==> config.mk <==
export PLATFORM = asap7
export DESIGN_NAME = uart_ack_transmitter_flat
export DESIGN_NICKNAME = d
export VERILOG_FILES = /design/src/rtl/uart_ack_transmitter_if.sv /design/src/rtl/uart_ack_transmitter.sv /design/src/flat_wrapper.sv
export SDC_FILE = /design/constraint.sdc
export NUM_CORES = 1
export LEC_CHECK = 0
export BUFFER_PORTS_ARGS = -buffer_cell BUFx2_ASAP7_75t_R
export CORE_MARGIN = 0.75
export CORE_UTILIZATION = 39
export CORNER = TC
export CTS_CLUSTER_SIZE = 20
export DETAILED_ROUTE_END_ITERATION = 8
export GPL_TIMING_DRIVEN = 0
export PLACE_DENSITY_LB_ADDON = 0.12
export SYNTH_ARGS = -nofsm -noshare
export SYNTH_HDL_FRONTEND = slang
export SYNTH_SLANG_ARGS = --single-unit
==> constraint.sdc <==
# times in ps, capacitances in fF
create_clock -name clk -period 720 [get_ports clk]
set_input_delay 144 -clock clk [delete_from_list [all_inputs] [get_ports clk]]
set_output_delay 144 -clock clk [all_outputs]
set_load 1 [all_outputs]
==> src/rtl/uart_ack_transmitter_if.sv <==
// Control handshake between the ext-com controller (master) and the
// UART ACK transmitter (slave).
interface uart_ack_transmitter_if #(
   parameter int DATA_WIDTH = 8
);
   logic                  start;
   logic [DATA_WIDTH-1:0] data_in;
   logic                  ready;
   logic                  done;
   logic                  fail;

   modport master (output start, data_in, input  ready, done, fail);
   modport slave  (input  start, data_in, output ready, done, fail);
endinterface

==> src/rtl/uart_ack_transmitter.sv <==
// UART sender with ACK wait and timed retransmission; reports done on ACK or fail on exhaustion.
// Optional UART_ACK_TX_STATS_EN exposes the frame count of the current/last transfer as attempts_out.
module uart_ack_transmitter #(
   parameter int                    CLK_FREQ         = 50_000_000,
   parameter int                    BAUD_RATE        = 230400,
   parameter int                    DATA_WIDTH       = 8,
   parameter int                    RETRANSMIT_COUNT = 5,
   parameter int                    ACK_TIMEOUT      = 1,
   parameter logic [DATA_WIDTH-1:0] ACK_BYTE         = 8'b11001100
) (
   input  logic                   clk,
   input  logic                   rst,
   uart_ack_transmitter_if.slave  ctl,
   output logic                   tx,
   input  logic                   rx
`ifdef UART_ACK_TX_STATS_EN
   ,
   output logic [$clog2(RETRANSMIT_COUNT+2)-1:0] attempts_out
`endif
);

   localparam int CPB   = CLK_FREQ / BAUD_RATE;
   localparam int HALF  = CPB / 2;
   localparam int TMO   = CLK_FREQ / 1000 * ACK_TIMEOUT;
   localparam int BIT_W = $clog2(CPB);
   localparam int TMO_W = $clog2(TMO);
   localparam int IDX_W = $clog2(DATA_WIDTH);
   localparam int ATT_W = $clog2(RETRANSMIT_COUNT + 2);

   typedef enum logic [2:0] {T_IDLE, T_START, T_DATA, T_STOP, T_WAIT, T_DONE, T_FAIL} tx_state_t;
   typedef enum logic [1:0] {R_IDLE, R_START, R_DATA, R_STOP} rx_state_t;

   tx_state_t             t_state, t_state_n;
   logic [BIT_W-1:0]      t_cnt, t_cnt_n;
   logic [IDX_W-1:0]      t_idx, t_idx_n;
   logic [DATA_WIDTH-1:0] data_q, data_n;
   logic [ATT_W-1:0]      attempts, att_n;
   logic [TMO_W-1:0]      tmo_cnt, tmo_n;
   logic                  tx_n;

   rx_state_t             r_state, r_state_n;
   logic [BIT_W-1:0]      r_cnt, r_cnt_n;
   logic [IDX_W-1:0]      r_idx, r_idx_n;
   logic [DATA_WIDTH-1:0] r_shift, r_shift_n;
   logic                  rx_ack, rx_ack_n;
   logic                  rx_s1, rx_s2, rx_s3;

   logic t_bit_end, r_bit_end, tmo_hit, rx_en, rx_idle;

   assign t_bit_end = (t_cnt == BIT_W'(CPB - 1));
   assign r_bit_end = (r_cnt == BIT_W'(CPB - 1));
   assign tmo_hit   = (tmo_cnt == TMO_W'(TMO - 1));
   assign rx_en     = (t_state == T_WAIT);
   assign rx_idle   = (r_state == R_IDLE);

   assign ctl.ready = (t_state == T_IDLE);
   assign ctl.done  = (t_state == T_DONE);
   assign ctl.fail  = (t_state == T_FAIL);

   // The timeout counter saturates at its last value, so an expiry seen
   // mid-frame stays pending until the receiver returns to idle.
   always_comb begin
      t_state_n = t_state;
      t_cnt_n   = t_cnt;
      t_idx_n   = t_idx;
      data_n    = data_q;
      att_n     = attempts;
      tmo_n     = tmo_cnt;
      case (t_state)
         T_IDLE: if (ctl.start) begin
            t_state_n = T_START;
            data_n    = ctl.data_in;
            att_n     = '0;
            t_cnt_n   = '0;
         end
         T_START: begin
            t_cnt_n = t_cnt + 1'b1;
            if (t_bit_end) begin
               t_cnt_n   = '0;
               t_idx_n   = '0;
               t_state_n = T_DATA;
            end
         end
         T_DATA: begin
            t_cnt_n = t_cnt + 1'b1;
            if (t_bit_end) begin
               t_cnt_n = '0;
               if (t_idx == IDX_W'(DATA_WIDTH - 1)) t_state_n = T_STOP;
               else                                 t_idx_n   = t_idx + 1'b1;
            end
         end
         T_STOP: begin
            t_cnt_n = t_cnt + 1'b1;
            if (t_bit_end) begin
               t_cnt_n   = '0;
               att_n     = attempts + 1'b1;
               tmo_n     = '0;
               t_state_n = T_WAIT;
            end
         end
         T_WAIT: begin
            if (rx_ack) t_state_n = T_DONE;
            else if (tmo_hit) begin
               if (rx_idle) begin
                  if (attempts <= ATT_W'(RETRANSMIT_COUNT)) begin
                     t_state_n = T_START;
                     t_cnt_n   = '0;
                  end else begin
                     t_state_n = T_FAIL;
                  end
               end
            end else begin
               tmo_n = tmo_cnt + 1'b1;
            end
         end
         T_DONE:  t_state_n = T_IDLE;
         T_FAIL:  t_state_n = T_IDLE;
         default: t_state_n = T_IDLE;
      endcase

      tx_n = 1'b1;
      if (t_state_n == T_START)     tx_n = 1'b0;
      else if (t_state_n == T_DATA) tx_n = data_q[t_idx_n];
   end

   // Receiver is held idle outside the ACK window so stray traffic never decodes.
   always_comb begin
      r_state_n = r_state;
      r_cnt_n   = r_cnt;
      r_idx_n   = r_idx;
      r_shift_n = r_shift;
      rx_ack_n  = 1'b0;
      if (!rx_en) begin
         r_state_n = R_IDLE;
      end else begin
         case (r_state)
            R_IDLE: if (rx_s3 && !rx_s2) begin
               r_state_n = R_START;
               r_cnt_n   = '0;
            end
            R_START: begin
               r_cnt_n = r_cnt + 1'b1;
               if (r_cnt == BIT_W'(HALF - 1)) begin
                  r_cnt_n = '0;
                  r_idx_n = '0;
                  r_state_n = rx_s2 ? R_IDLE : R_DATA;
               end
            end
            R_DATA: begin
               r_cnt_n = r_cnt + 1'b1;
               if (r_bit_end) begin
                  r_cnt_n   = '0;
                  r_shift_n = {rx_s2, r_shift[DATA_WIDTH-1:1]};
                  if (r_idx == IDX_W'(DATA_WIDTH - 1)) r_state_n = R_STOP;
                  else                                 r_idx_n   = r_idx + 1'b1;
               end
            end
            R_STOP: begin
               r_cnt_n = r_cnt + 1'b1;
               if (r_bit_end) begin
                  r_cnt_n   = '0;
                  r_state_n = R_IDLE;
                  rx_ack_n  = rx_s2 && (r_shift == ACK_BYTE);
               end
            end
            default: r_state_n = R_IDLE;
         endcase
      end
   end

   always_ff @(posedge clk) begin
      if (rst) begin
         t_state  <= T_IDLE;
         t_cnt    <= '0;
         t_idx    <= '0;
         data_q   <= '0;
         attempts <= '0;
         tmo_cnt  <= '0;
         tx       <= 1'b1;
         rx_s1    <= 1'b1;
         rx_s2    <= 1'b1;
         rx_s3    <= 1'b1;
         r_state  <= R_IDLE;
         r_cnt    <= '0;
         r_idx    <= '0;
         r_shift  <= '0;
         rx_ack   <= 1'b0;
      end else begin
         t_state  <= t_state_n;
         t_cnt    <= t_cnt_n;
         t_idx    <= t_idx_n;
         data_q   <= data_n;
         attempts <= att_n;
         tmo_cnt  <= tmo_n;
         tx       <= tx_n;
         rx_s1    <= rx;
         rx_s2    <= rx_s1;
         rx_s3    <= rx_s2;
         r_state  <= r_state_n;
         r_cnt    <= r_cnt_n;
         r_idx    <= r_idx_n;
         r_shift  <= r_shift_n;
         rx_ack   <= rx_ack_n;
      end
   end

`ifdef UART_ACK_TX_STATS_EN
   assign attempts_out = attempts;
`else
`endif

endmodule

==> src/flat_wrapper.sv <==
// flat-port wrapper written by rule: the top's interface ports become plain ports
module uart_ack_transmitter_flat 
#(
   parameter int                    CLK_FREQ         = 50_000_000,
   parameter int                    BAUD_RATE        = 230400,
   parameter int                    DATA_WIDTH       = 8,
   parameter int                    RETRANSMIT_COUNT = 5,
   parameter int                    ACK_TIMEOUT      = 1,
   parameter logic [DATA_WIDTH-1:0] ACK_BYTE         = 8'b11001100
)
  (clk, rst, tx, rx, ctl_start, ctl_data_in, ctl_ready, ctl_done, ctl_fail);
  uart_ack_transmitter_if #(.DATA_WIDTH(DATA_WIDTH)) ctl_i ();
  input  logic clk;
  input  logic rst;
  output logic tx;
  input  logic rx;
  input wire logic [$bits(ctl_i.start)-1:0] ctl_start;
  input wire logic [$bits(ctl_i.data_in)-1:0] ctl_data_in;
  output wire logic [$bits(ctl_i.ready)-1:0] ctl_ready;
  output wire logic [$bits(ctl_i.done)-1:0] ctl_done;
  output wire logic [$bits(ctl_i.fail)-1:0] ctl_fail;
  assign ctl_i.start = ctl_start;
  assign ctl_i.data_in = ctl_data_in;
  assign ctl_ready = ctl_i.ready;
  assign ctl_done = ctl_i.done;
  assign ctl_fail = ctl_i.fail;
  uart_ack_transmitter #(.CLK_FREQ(CLK_FREQ), .BAUD_RATE(BAUD_RATE), .DATA_WIDTH(DATA_WIDTH), .RETRANSMIT_COUNT(RETRANSMIT_COUNT), .ACK_TIMEOUT(ACK_TIMEOUT), .ACK_BYTE(ACK_BYTE)) u_core (.clk(clk), .rst(rst), .ctl(ctl_i), .tx(tx), .rx(rx));
endmodule
# Word level (Yosys, flattened, before mapping)
# Index checks and enable logic that the tools add are counted.
# op_classes
add_sub_neg	6
magnitude_cmp	2
eq_ne	31
muxes	47
bitwise	3
reduce_logical	21
# op_table
operator	n
2-to-1 mux 8 bit	9
2-to-1 mux 3 bit	17
2-to-1 mux 16 bit	3
case mux 8 bit (3 select lines)	2
case mux 16 bit (2 select lines)	1
equality test 8 bit, second input constant	3
case mux 3 bit (2 select lines)	3
adder 16 x 1 -> 16 bit, second input constant	1
adder 8 x 1 -> 8 bit, second input constant	2
equality test 16 bit, second input constant	1
equality test 3 bit, second input constant	5
case mux 3 bit (5 select lines)	1
!= test 2 bit, second input constant	7
2-to-1 mux 2 bit	6
!= test 2 x 1 -> 1 bit, second input constant	6
AND reduction 5 bit	2
adder 3 x 1 -> 3 bit, second input constant	3
equality test 3 x 2 -> 1 bit, second input constant	3
equality test 8 x 7 -> 1 bit, second input constant	1
case mux 2 bit (4 select lines)	1
equality test 3 x 1 -> 1 bit, second input constant	2
AND reduction 3 bit	2
AND reduction 6 bit	1
nonzero test 2 bit	3
17 further kinds	25
# word_totals
reg_bits	67
output_inout_bits	4
word_cells	125

# Depth between registers and ports, before layout
# Gate-level depths: netlist (run 1).
# depth
word_depth	9
ltp_mapped	9
ltp_nobuf	7

# Least setup slack after synthesis (run 1)
# Ideal clock, no wire load.
# synth_timing
kind	reg-to-reg
startpoint	reg u_core.t_state[2]
endpoint	reg u_core.tmo_cnt[14]
arrival_ps	342.7
t_required_ps	714.9
path_slack_ps	372.2
stages_incl_launch_ff	9
period_less_slack_ps	347.8
cell_sequence	DFFHQNx1 > INVx1 > OR3x1 > OR3x2 > OA21x2 > OR5x1 > BUFx3 > OR5x1 > AND3x2
# synth_between
elab_chain_cells	3
elab_cells_between_ends	8
# synth_rtl
item	line_no	rtl
start: declaration	uart_ack_transmitter.sv:33	tx_state_t t_state, t_state_n;
start signal: assignment	uart_ack_transmitter.sv:189	t_state <= t_state_n;
equality test 3 bit or equality test 3 x 2 -> 1 bit (tied branches)	uart_ack_transmitter.sv:69	case (t_state)
!= test 2 bit (no line) (tied with other cells)	-	
AND reduction 4 bit (no line)	-	
end signal: assignment	uart_ack_transmitter.sv:194	tmo_cnt <= tmo_n;
end: declaration	uart_ack_transmitter.sv:38	logic [TMO_W-1:0] tmo_cnt, tmo_n;
# Parallel ways exist; a longest one is shown, timed or not.
# A chain may end at the register's enable or synchronous reset.

# Final worst setup path (run 1)
# layout_timing
startpoint	reg u_core.t_state[2]
endpoint	out ctl_ready
# layout_between
elab_chain_cells	1
# layout_rtl
item	line_no	rtl
logical NOT 3 bit	uart_ack_transmitter.sv:56	assign ctl.ready = (t_state == T_IDLE);
end: declaration	flat_wrapper.sv:19	output wire logic [$bits(ctl_i.ready)-1:0] ctl_ready;
# Every way passes these cells.

==> results.md, run 1 <==
- Max-slew violation count: 0
- Util after Layout: 43.2%
- Net Count, Synth: 436
- H-Tree Depth: 3
- Hold Crit Class: reg2reg
- Post-CTS Hold Buffers: 0
- Cells after Synth: 424
- GR Util All Layers: 7.14%
- Critical Path AT: 268 ps
- DRT Pass-1 Iters: 3
- Clock root cell: BUFx4
- Maximum VDD drop: 1060 uV
- Worst Path Max Fanout: 10
- Critical Path RT: 576 ps
- Placer congestion estimate: 0.508
- Vias in the first global route: 3,506
- # setup viols final: 0
- Ports: 16
- Grt M2 use: 16.7%
- Post-DRT Antenna Nets: 0
- Tcrit/Tclk final: 57.2%
- Min cycle time layout: 412 ps
- DRC: 0
- Number of max-cap violations: 0
- CP Cell Sequence: BUFx2, AND3x1, BUFx2, BUFx2
- Total gr overflow: 0
- Nets: 461
- Initial core utilization: 39.4%
- GRT M4 Usage: 1.67%
- Share of cells above drive strength 1: 32.8%
- Synth top area share: 36.4%
- First-pass GRT wire length: 1.62 mm
- Core area: 136 sq um
- PwrDens: 3500 mW/mm^2
- Outcome: finished clean
- Routed wl M3: 478 um
- Die outline area: 175 sq um
- Num rows: 43
- Worst path slowest cell: DFFHQNx1
- Synth Cell Area: 53.6 sq um
- Die width: 13.2 um
- M2 wire length: 440 um
- # fillers: 688
- Largest cells by area after synthesis: DFFHQNx1 (36%), OA211x2 (5.7%), NAND2x1 (5.4%), AND3x1 (4.7%), INVx1 (4.1%)
- Top Usage Layer GRT: M2
- WL/cell: 1.81 um
- Worst-Skew Late Latency: 64 ps
- Seq/Total Area, Yosys: 36.4%
- CTS Buf Count: 9
- M4 wire len: 40 um
- Post-Place Worst Slack: 348 ps
- Worst slew pin tran: 67.4 ps
- Kind of critical path: reg2out
- WL final: 979 um
- RSZ-0062 raised after global routing: false
- Setup WS post-layout: 308 ps
- Syn-to-layout area delta: 9.54%
- Critical Path Max Stage Delay: 72 ps
- Fmax: 2430 MHz
- Final hold vios: 0
- Largest net degree at the start of global routing: 13
- CTS Buffer Depth: 2
- Synth cell types: 34
- Crit end category: output port
- Synth area leader: DFFHQNx1
- Clock slew at reported path FFs: 24 ps
- CTS tree: done
- Startpoint type of the worst setup path: register
- Mapped Avg Cell Area: 0.127 sq um
- Synth warn: 1
- Clock skew: 4.40 ps
- HPWL Detailed: 717 um
- Worst path most repeated cell: BUFx2
- M3 Usage GRT: 14.0%
- Antenna cells: 0
- Postcts setup bufs: 0
- Register bit count reported by yosys: 67
- Relative slew slack: 78.9%
- Via density: 6.83
- I/O Buffers: 14
- Vias: 3,688
- Die H: 13.2 um
- Pleak: 52.5 nW
- Clock Sinks: 67
- Fin Setup TNS: 0 ps
- 1st-iter DRT viols: 131
- Post-CTS resize count: 0
-- synthesized netlist by cell type (all sizes together) --
library cell and instances:
XNOR2 7, AND3 30, OR4 17, OR2 5, AO21 22, XOR2 5
NAND3 1, AO211 6, AO32 1, BUF 21, AOI21 11, AO221 1
OA21 16, OA211 26, AO31 2, NOR2 17, AND2 24, AOI22 1
AND4 11, AND5 5, NAND2 33, AOI221 3, INV 51, OA31 2
OR3 22, NOR3 2, OR5 6, OAI21 9, DFFHQN 67
-- sequential cells by signal, indices dropped and copies added, names as in the netlist --
| register | count |
|---|---|
| u_core.data_q | 8 |
| u_core.rx_s1 | 1 |
| u_core.tmo_cnt | 16 |
| u_core.r_state | 2 |
| u_core.r_cnt | 8 |
| u_core.attempts | 3 |
| u_core.r_shift | 8 |
| u_core.t_idx | 3 |
| u_core.tx | 1 |
| u_core.rx_ack | 1 |
| u_core.r_idx | 3 |
| u_core.rx_s3 | 1 |
| u_core.t_cnt | 8 |
| u_core.rx_s2 | 1 |
| u_core.t_state | 3 |
-- cell usage in the layout, fill, tap and decap left out, types with 7 or more instances in the layout --
cell       n
INVx1     50
OR4x1     16
AND4x1    11
AO21x1    22
AND3x1    29
OA211x2   26
XNOR2x2    7
BUFx4      9
OAI21x1    9
NOR2x1    17
AND2x2    24
OA21x2    16
DFFHQNx1  67
NAND2x1   33
BUFx2     34
AOI21x1   11
OR3x1     20
-- where the power goes --
group          leakage, nW  internal (W)  switching, W
Combinational         35.8    0.00000847    0.00000959
Clock                 1.89     0.0000319     0.0000433
Sequential            14.7      0.000112   0.000000911
-- layout make-up --
class                   instances  area [sq um]  share of cell area, %
multi-input cells             285          30.3                   51.6
inverters                      51          2.25                   3.82
repair buffers                 14          1.02                   1.74
flip-flops and latches         67          19.5                   33.3
clock inverters                 6         0.467                  0.794
plain buffers                  21          1.55                   2.63
well taps                      86          2.51                   4.27
clock buffers                  10          1.12                   1.91
-- critical path: cells and delay by family (launching register included) --
kind / cells / cell delay, ps
buffers and inverters: 3 / 101
flip-flops: 1 / 72
AND/OR/NAND/NOR: 1 / 29
-- worst paths after layout --
check                          startpoint                         endpoint  slack, ps  depth (start not counted)
max          u_core.t_state[2]$_SDFF_PP0_                        ctl_ready        308                          4
max reg2reg  u_core.t_state[2]$_SDFF_PP0_  u_core.tmo_cnt[14]$_SDFFE_PP0P_        342                          8
min reg2reg       u_core.rx_s1$_SDFF_PP1_          u_core.rx_s2$_SDFF_PP1_         43                          1
min               u_core.rx_s1$_SDFF_PP1_          u_core.rx_s2$_SDFF_PP1_         43                          1
-- stage by stage --
step / instance area, sq um / cells / power [W] / hold slack, ps
finish: 58.8 / 540 / 0.000206 / 43.4
global route: 58.8 / 540 / 0.000212 / 46.6
CTS: 58.8 / 540 / 0.000208 / 44.2
detailed placement: 57.2 / 524 / 0.000136 / 46.8
global placement: 57.2 / 524 / 0.000135 / 46.8
floorplan: 53.6 / 424 / 0.000132 / 45.7
-- kinds of logic after synthesis --
| group | count (synthesis) | synth area share [%] |
|---|---|---|
| buffers and inverters | 72 | 7.07 |
| and+or+nand+nor | 173 | 30.1 |
| xor gates and xnor gates | 12 | 3.59 |
| AOI/OAI and AO/OA | 100 | 22.8 |
| DFF | 67 | 36.4 |
-- routing by layer --
layer,part of all wire [%],vias up
M5,1.9,0
M3,49,95
M1,-,1544
M7,0,-
M2,45,2030
M6,0,0
M4,4.1,19
(Power assumes the default switching activity.)
==> run 2: changes to the inputs <==
--- a/config.mk
+++ b/config.mk
@@ -5,6 +5,7 @@
 export SDC_FILE = /design/constraint.sdc
 export NUM_CORES = 1
 export LEC_CHECK = 0
+export ABC_AREA = 1
 export BUFFER_PORTS_ARGS = -buffer_cell BUFx2_ASAP7_75t_R
 export CORE_MARGIN = 0.75
 export CORE_UTILIZATION = 39
==> constraint.sdc (replaced) <==
# times in ps, capacitances in fF
create_clock -name clk -period 350 [get_ports clk]
set_input_delay 70 -clock clk [delete_from_list [all_inputs] [get_ports clk]]
set_output_delay 70 -clock clk [all_outputs]
set_load 1 [all_outputs]
==> run 2 against run 1 <==
  * Count of clock-buffer cells in the layout grew 6
  * Non-clock buffer count shrank 10
  * Sequential power grew 110%
  * Highest routed layer unchanged
  * Register-to-register slack lost 320 ps
  * Largest cell class unchanged
  * Sequential cell count is the same
  * Synthesized cell count grew 15%
  * Cell area grew 11%
  * Final cell count grew 13%
  * Critical path depth grew 5
  * Core utilization grew 0.57 points
==> results.md, run 2 <==
- Nets: 525 (+14%)
- Top Usage Layer GRT: M2
- Reg-to-reg critical path endpoint: u_core.tmo_cnt[11]$_SDFFE_PP0P_
- Fmax: 3070 MHz
- CP top delay family: simple AND/OR/NAND/NOR gates
- RSZ-0062 raised after global routing: false
- R2R setup slack: 24 ps (-318 ps)
- Synth Cell Area: 59.1 sq um (+10%)
- Initial core utilization: 39.7% (+0.27 points)
- Synth top area share: 33.0% (-3.4 points)
- Core area: 149 sq um (+9.5%)
- Setup WS post-layout: 24.1 ps (-284 ps)
- Die H: 13.8 um (+4.4%)
- GRT M4 Usage: 2.24% (+0.56 points)
- Grt M2 use: 16.4% (-0.24 points)
- Synth cell types: 38 (+12%)
- Num rows: 45 (+4.7%)
- DRT Pass-1 Iters: 3 (unchanged)
- Share of cells above drive strength 1: 27.4% (-5.4 points)
- Asr flop ratio synth: 0% (unchanged)
- Startpoint type of the worst setup path: register
- Mapped Avg Cell Area: 0.121 sq um (-4.2%)
- Pleak: 58.2 nW (+11%)
- Post-DRT Antenna Nets: 0 (unchanged)
- Hold Crit Class: in2reg
- Reg with most FFs: u_core.tmo_cnt
- Tcrit/Tclk final: 93.1%
- Worst r2r path cells: 9 (+1)
- HPWL Detailed: 790 um (+10%)
- Relative slew slack: 73.8% (-5.2 points)
- Final hold vios: 0 (unchanged)
- Ports: 16 (unchanged)
- Postcts setup bufs: 0 (unchanged)
- Register bit count reported by yosys: 67 (unchanged)
- Synth area leader: DFFHQNx1
- GR Util All Layers: 6.94% (-0.20 points)
- Worst path slowest cell: DFFHQNx1
- Worst Setup SP: u_core.t_state[0]$_SDFF_PP0_
- Routed wl M3: 493 um (+3.1%)
- PwrDens: 7470 mW/mm^2 (+110%)
- Seq/Total Area, Yosys: 33.0% (-3.4 points)
- M4 wire len: 41 um (+2.5%)
- Worst-Skew Late Latency: 64 ps (about the same)
- Leading cell type in the layout, fill and taps excluded: NAND2x1
- 1st-iter DRT viols: 46 (-65%)
- Min cycle time layout: 326 ps
- Area after DPL: 62.8 sq um (+9.8%)
- CTS Buf Count: 9 (unchanged)
- Worst setup path endpoint: u_core.tmo_cnt[11]$_SDFFE_PP0P_
- Clock root cell: BUFx4
- Fin Setup TNS: 0 ps (unchanged)
- Crit path buf inv count: 2 (-1)
- Via density: 6.39 (-6.4%)
- CTS Buffer Depth: 2 (unchanged)
- Net Count, Synth: 500 (+15%)
- WL final: 1.04 mm (+5.9%)
- Vias in the first global route: 3,702 (+5.6%)
- Cells after Synth: 488 (+15%)
- Post-CTS Hold Buffers: 0 (unchanged)
- Clock slew at reported path FFs: 23 ps (about the same)
- Worst Path Max Fanout: 9 (-1)
- Number of max-cap violations: 0 (unchanged)
- First-pass GRT wire length: 1.71 mm (+5.5%)
- M2 wire length: 484 um (+10%)
- Die width: 13.8 um (+4.4%)
- Die outline area: 191 sq um (+9.0%)
- Top FF cell, synth: DFFHQNx1
- Max reg flops: 16 (unchanged)
- Critical Path AT: 378 ps (+110 ps)
- Total gr overflow: 0 (unchanged)
- R2r startpoint: u_core.t_state[0]$_SDFF_PP0_
- Max-slew violation count: 0 (unchanged)
- Outcome: finished clean
- Most frequent cells in the layout: NAND2x1 (69), DFFHQNx1 (67), INVx1 (62), NOR2x1 (48), AND3x1 (27)
- Most common cell in the synthesized netlist: NAND2x1
- CP Cell Sequence: NAND2x2, NOR2x2, AND2x2, AO21x2, BUFx12f, INVx5, NOR3x2, AO21x2, NOR2x2
- Post-Place Worst Slack: 24.6 ps (-323 ps)
- Crit end category: register
- Placer congestion estimate: 0.548 (+7.8%)
- Critical Path RT: 402 ps (-174 ps)
- # setup viols final: 0 (unchanged)
- Post-CTS resize count: 0 (unchanged)
- Levels on crit path: 9 (+5)
- Largest cells by area after synthesis: DFFHQNx1 (33%), NAND2x1 (10%), NOR2x1 (7.1%), INVx1 (4.6%), OAI21x1 (4.1%)
- Syn-to-layout area delta: 10.2%
- I/O Buffers: 14 (unchanged)
- Synth warn: 1 (unchanged)
- CTS tree: done
- Critical Path Max Stage Delay: 84 ps (+12 ps)
- WL/cell: 1.71 um (-5.9%)
- Synth top cells by count: NAND2x1 (69), DFFHQNx1 (67), INVx1 (62)
- H-Tree Depth: 3 (unchanged)
- M3 Usage GRT: 13.3% (-0.76 points)
- Clock skew: 3.88 ps (-0.518 ps)
- Vias: 3,885 (+5.3%)
- Maximum VDD drop: 2010 uV (+89%)
- Antenna cells: 0 (unchanged)
- Finished Cell Area: 65.2 sq um (+11%)
- Hold WS: 26.3 ps (-17.1 ps)
- Worst slew pin tran: 83.9 ps (+16.6 ps)
- DRC: 0 (unchanged)
- Clock Sinks: 67 (unchanged)
- Kind of critical path: reg2reg
- Largest net degree at the start of global routing: 12 (-1)
[run 2: cell count changes in the layout (fill, tap and decap cells not counted), moves of 7 or more]
| cell | before | now |
|---|---|---|
| BUFx2 | 34 | 22 |
| XNOR2x2 | 7 | 0 |
| AOI21x1 | 11 | 18 |
| NAND2x2 | 0 | 10 |
| AND2x2 | 24 | 14 |
| OR4x1 | 16 | 0 |
| INVx1 | 50 | 62 |
| NOR2x1 | 17 | 48 |
| INVx2 | 1 | 10 |
| NOR2x2 | 0 | 9 |
| OAI21x1 | 9 | 21 |
| NAND2x1 | 33 | 69 |
[run 2: metal layers]
| layer | part of all wire (%) | vias to the layer above |
|---|---|---|
| M3 | 48 | 82 |
| M7 | 0 | - |
| M6 | 0 | 0 |
| M2 | 47 | 2130 |
| M5 | 1.7 | 0 |
| M1 | - | 1650 |
| M4 | 4.0 | 23 |
[run 2: power by group]
group          switching [W]  leakage (nW)  total [W]  internal (W)
logic              0.0000218          40.2  0.0000365     0.0000147
clock network      0.0000840          3.29   0.000216      0.000132
registers         0.00000419          14.7   0.000234      0.000230
total               0.000110          58.2   0.000487      0.000377
[run 2: metrics by stage]
stage                     std cells  power, W  util [%]
after CTS                       608  0.000491      43.8
after floorplan                 488  0.000273         -
after global routing            608  0.000500      43.8
after detailed placement        592  0.000280      42.1
final                           608  0.000487      43.8
after global placement          592  0.000280      42.1
[run 2: cell families (layout without fill, tap and decap cells)]
| group | Yosys count | after routing | share of synthesized area, % |
|---|---|---|---|
| AND/OR/NAND/NOR | 229 | 229 | 39.0 |
| AO/OA/AOI/OAI | 104 | 104 | 19.9 |
| buffers and inverters | 88 | 118 | 8.11 |
| flip-flops | 67 | 67 | 33.0 |
[run 2: final cells by class]
class                           count  area (sq um)
Tap cell                           90          2.62
Fill cell                         804          83.8
Clock buffer                       16          2.41
Sequential cell                    67          19.5
Buffer                             11          1.08
Multi-Input combinational cell    333          34.8
Inverter                           77          3.72
Timing Repair Buffer               14          1.02
[run 2: worst min-delay path by stage]
stage	cells after the start	slack (ps)	to	from
2_1_floorplan	1	46	u_core.rx_s2$_SDFF_PP1_	u_core.rx_s1$_SDFF_PP1_
3_3_place_gp	1	46	u_core.rx_s2$_SDFF_PP1_	u_core.rx_s1$_SDFF_PP1_
3_5_place_dp	1	46	u_core.rx_s2$_SDFF_PP1_	u_core.rx_s1$_SDFF_PP1_
4_1_cts	2	24	u_core.rx_s1$_SDFF_PP1_	rx
5_1_grt	2	20	u_core.rx_s1$_SDFF_PP1_	rx
6_report	2	26	u_core.rx_s1$_SDFF_PP1_	rx
==> run 3: changes to the inputs <==
--- a/config.mk
+++ b/config.mk
@@ -7,6 +7,7 @@
 export LEC_CHECK = 0
 export ABC_AREA = 1
 export BUFFER_PORTS_ARGS = -buffer_cell BUFx2_ASAP7_75t_R
+export CORE_ASPECT_RATIO = 1.75
 export CORE_MARGIN = 0.75
 export CORE_UTILIZATION = 39
 export CORNER = TC
==> run 3 against run 2 <==
  * Total power shrank 0.70%
  * Sequential power is essentially flat
  * Non-clock buffer count did not move
  * Cell area up 2.2%
  * Global-route usage is 0.52 points higher
  * Clock skew increased by 1.1 ps
  * Routed wire length rose by 4.7%
  * First-iteration DRC count increased by 20%
  * Clock power barely moved
  * Core utilization is 0.50 points higher
  * Combinational power about the same
  * Sequential share of layout area fell by 0.64 points
==> results.md, run 3 (synthesized netlist as in run 2, its figures left out) <==
- Reg with most FFs: u_core.tmo_cnt
- RSZ-0062 raised after global routing: false
- Sequential share of power: 48.3% (+0.2 points)
- Total gr overflow: 0 (unchanged)
- Core area: 150 sq um (+1.0%)
- Vias in the first global route: 3,928 (+6.1%)
- Multi-input gate area: 34.8 sq um (unchanged)
- PwrDens: 7260 mW/mm^2 (-2.8%)
- First-pass GRT wire length: 1.80 mm (+5.0%)
- WL final: 1.09 mm (+4.7%)
- CTS Buf Count: 9 (unchanged)
- Reg-to-reg critical path endpoint: u_core.tmo_cnt[11]$_SDFFE_PP0P_
- Antenna cells: 0 (unchanged)
- Worst path slowest cell: DFFHQNx1
- R2R setup slack: 24 ps (about the same)
- CTS Buffer Depth: 2 (unchanged)
- Post-DRT Antenna Nets: 0 (unchanged)
- Outcome: finished clean
- Crit end category: register
- Tcrit/Tclk final: 93.0% (-0.10 points)
- DRC: 0 (unchanged)
- Via density: 5.98 (-6.5%)
- Sw frac: 26.1% (+3.5 points)
- Critical Path Max Stage Delay: 85 ps (about the same)
- Critical Path AT: 377 ps (about the same)
- Setup WS post-layout: 24.4 ps (+0.353 ps)
- Die H: 17.8 um (+29%)
- Placer congestion estimate: 0.557 (+1.7%)
- H-Tree Depth: 3 (unchanged)
- Area after DPL: 63.6 sq um (+1.4%)
- Syn-to-layout area delta: 12.7%
- GR Util All Layers: 7.46% (+0.52 points)
- Die outline area: 192 sq um (+0.76%)
- Clock root cell: BUFx4
- Worst r2r path cells: 9 (unchanged)
- DRT Pass-1 Iters: 3 (unchanged)
- Clock Sinks: 67 (unchanged)
- Startpoint type of the worst setup path: register
- Max reg flops: 16 (unchanged)
- Kind of critical path: reg2reg
- Clock slew at reported path FFs: 26 ps (+3 ps)
- Ports: 16 (unchanged)
- WL/cell: 1.70 um (-0.20%)
- Reg area: 19.5 sq um (unchanged)
- Clock skew: 4.96 ps (+1.07 ps)
- HPWL Detailed: 877 um (+11%)
- Pleak: 58.1 nW (-0.20%)
- Final hold vios: 0 (unchanged)
- Clock Power Share: 44.1% (-0.3 points)
- Share of cells above drive strength 1: 27.4% (unchanged)
- Worst Setup SP: u_core.t_state[0]$_SDFF_PP0_
- # fillers: 776 (-3.5%)
- I/O Buffers: 14 (unchanged)
- Num rows: 60 (+33%)
- WHS Path Cells: 2 (unchanged)
- Largest net degree at the start of global routing: 15 (+3)
- Worst setup path endpoint: u_core.tmo_cnt[11]$_SDFFE_PP0P_
- CP Cell Sequence: NAND2x2, NOR2x2, AND2x2, AO21x2, BUFx12f, INVx5, NOR3x2, AO21x2, NOR2x2
- R2r startpoint: u_core.t_state[0]$_SDFF_PP0_
- CTS tree: done
- Min cycle time layout: 326 ps (-0.352 ps)
- Worst slew pin tran: 90.3 ps (+6.35 ps)
- Number of max-cap violations: 0 (unchanged)
- Worst Path Max Fanout: 9 (unchanged)
- Most frequent cells in the layout: NAND2x1 (69), DFFHQNx1 (67), INVx1 (62), NOR2x1 (48), AND3x1 (27)
- Relative slew slack: 71.8% (-2.0 points)
- Die width: 10.8 um (-22%)
- Initial core utilization: 39.3% (-0.40 points)
- Post-Place Worst Slack: 23.4 ps (-1.18 ps)
- P_sw: 0.000126 W (+15%)
- Vias: 3,813 (-1.9%)
- Maximum VDD drop: 3150 uV (+57%)
- # setup viols final: 0 (unchanged)
- Hold WS: 27.1 ps (+0.805 ps)
- Post-CTS Hold Buffers: 0 (unchanged)
- 1st-iter DRT viols: 55 (+20%)
- Leading cell type in the layout, fill and taps excluded: NAND2x1
- Worst-Skew Late Latency: 65 ps (about the same)
- Fmax: 3070 MHz (+0.11%)
- Fin Setup TNS: 0 ps (unchanged)
- Hold Crit Class: in2reg
- Max-slew violation count: 0 (unchanged)
- Nets: 525 (unchanged)
- Post-CTS resize count: 0 (unchanged)
- Postcts setup bufs: 0 (unchanged)
- Logic pwr share: 7.5% (about the same)
- Finished Cell Area: 66.6 sq um (+2.2%)
- Critical Path RT: 401 ps (about the same)
- P_int: 0.000357 W (-5.3%)
run 3: changes by cell type in the layout (fill, tap and decap cells not counted):
cell,before,now
BUFx10,4,0
BUFx4f,2,0
CKINVDCx5p33,0,2
BUFx24,1,2
CKINVDCx6p67,0,1
INVx3,2,3
INVx5,1,2
run 3: worst min-delay path by stage:
stage,start,slack [ps],endpoint
6_report,rx,27,u_core.rx_s1$_SDFF_PP1_
5_1_grt,rx,24,u_core.rx_s1$_SDFF_PP1_
4_1_cts,rx,26,u_core.rx_s1$_SDFF_PP1_
3_5_place_dp,u_core.rx_s1$_SDFF_PP1_,47,u_core.rx_s2$_SDFF_PP1_
3_3_place_gp,u_core.rx_s1$_SDFF_PP1_,48,u_core.rx_s2$_SDFF_PP1_
2_1_floorplan,u_core.rx_s1$_SDFF_PP1_,46,u_core.rx_s2$_SDFF_PP1_
run 3: final cells by class:
cell class | count | area share, %
inverter | 77 | 5.58
tap | 120 | 5.25
multi-input combinational | 333 | 52.2
clock inverter | 5 | 1.75
buffer | 11 | 1.62
timing repair buffer | 14 | 1.53
sequential | 67 | 29.3
clock buffer | 11 | 2.69
run 3: metal layers:
| layer | wire [um] | GRT usage (%) | up-vias | share of wire, % |
|---|---|---|---|---|
| M1 | - | - | 1650 | - |
| M2 | 378 | 13.8 | 2055 | 35 |
| M3 | 649 | 17.7 | 85 | 60 |
| M4 | 30 | 1.78 | 23 | 2.8 |
| M5 | 28 | 2.42 | 0 | 2.6 |
| M6 | 0 | 0 | 0 | 0 |
| M7 | 0 | 0 | - | 0 |
run 3: power groups by stage:
stage | clock (W) | sequential [W] | combinational, W
floorplan | 0 | 0.000243 | 0.0000299
global placement | 0 | 0.000244 | 0.0000367
detailed placement | 0 | 0.000244 | 0.0000368
CTS | 0.000217 | 0.000234 | 0.0000370
global route | 0.000225 | 0.000234 | 0.0000388
finish | 0.000213 | 0.000234 | 0.0000365
run 3: worst max-delay path, delay by kind of cell (launching register included):
family | cells | cell delay, ps
buf+inv | 2 | 36
simple gates | 5 | 126
flops | 1 | 85
compound gates | 2 | 62
run 3: stage by stage:
stage / total power, W / std cells / util, %
after floorplan: 0.000273 / 488 / -
after global placement: 0.000280 / 622 / 42.3
after detailed placement: 0.000280 / 622 / 42.3
after CTS: 0.000488 / 638 / 44.3
after global routing: 0.000498 / 638 / 44.3
final: 0.000483 / 638 / 44.3
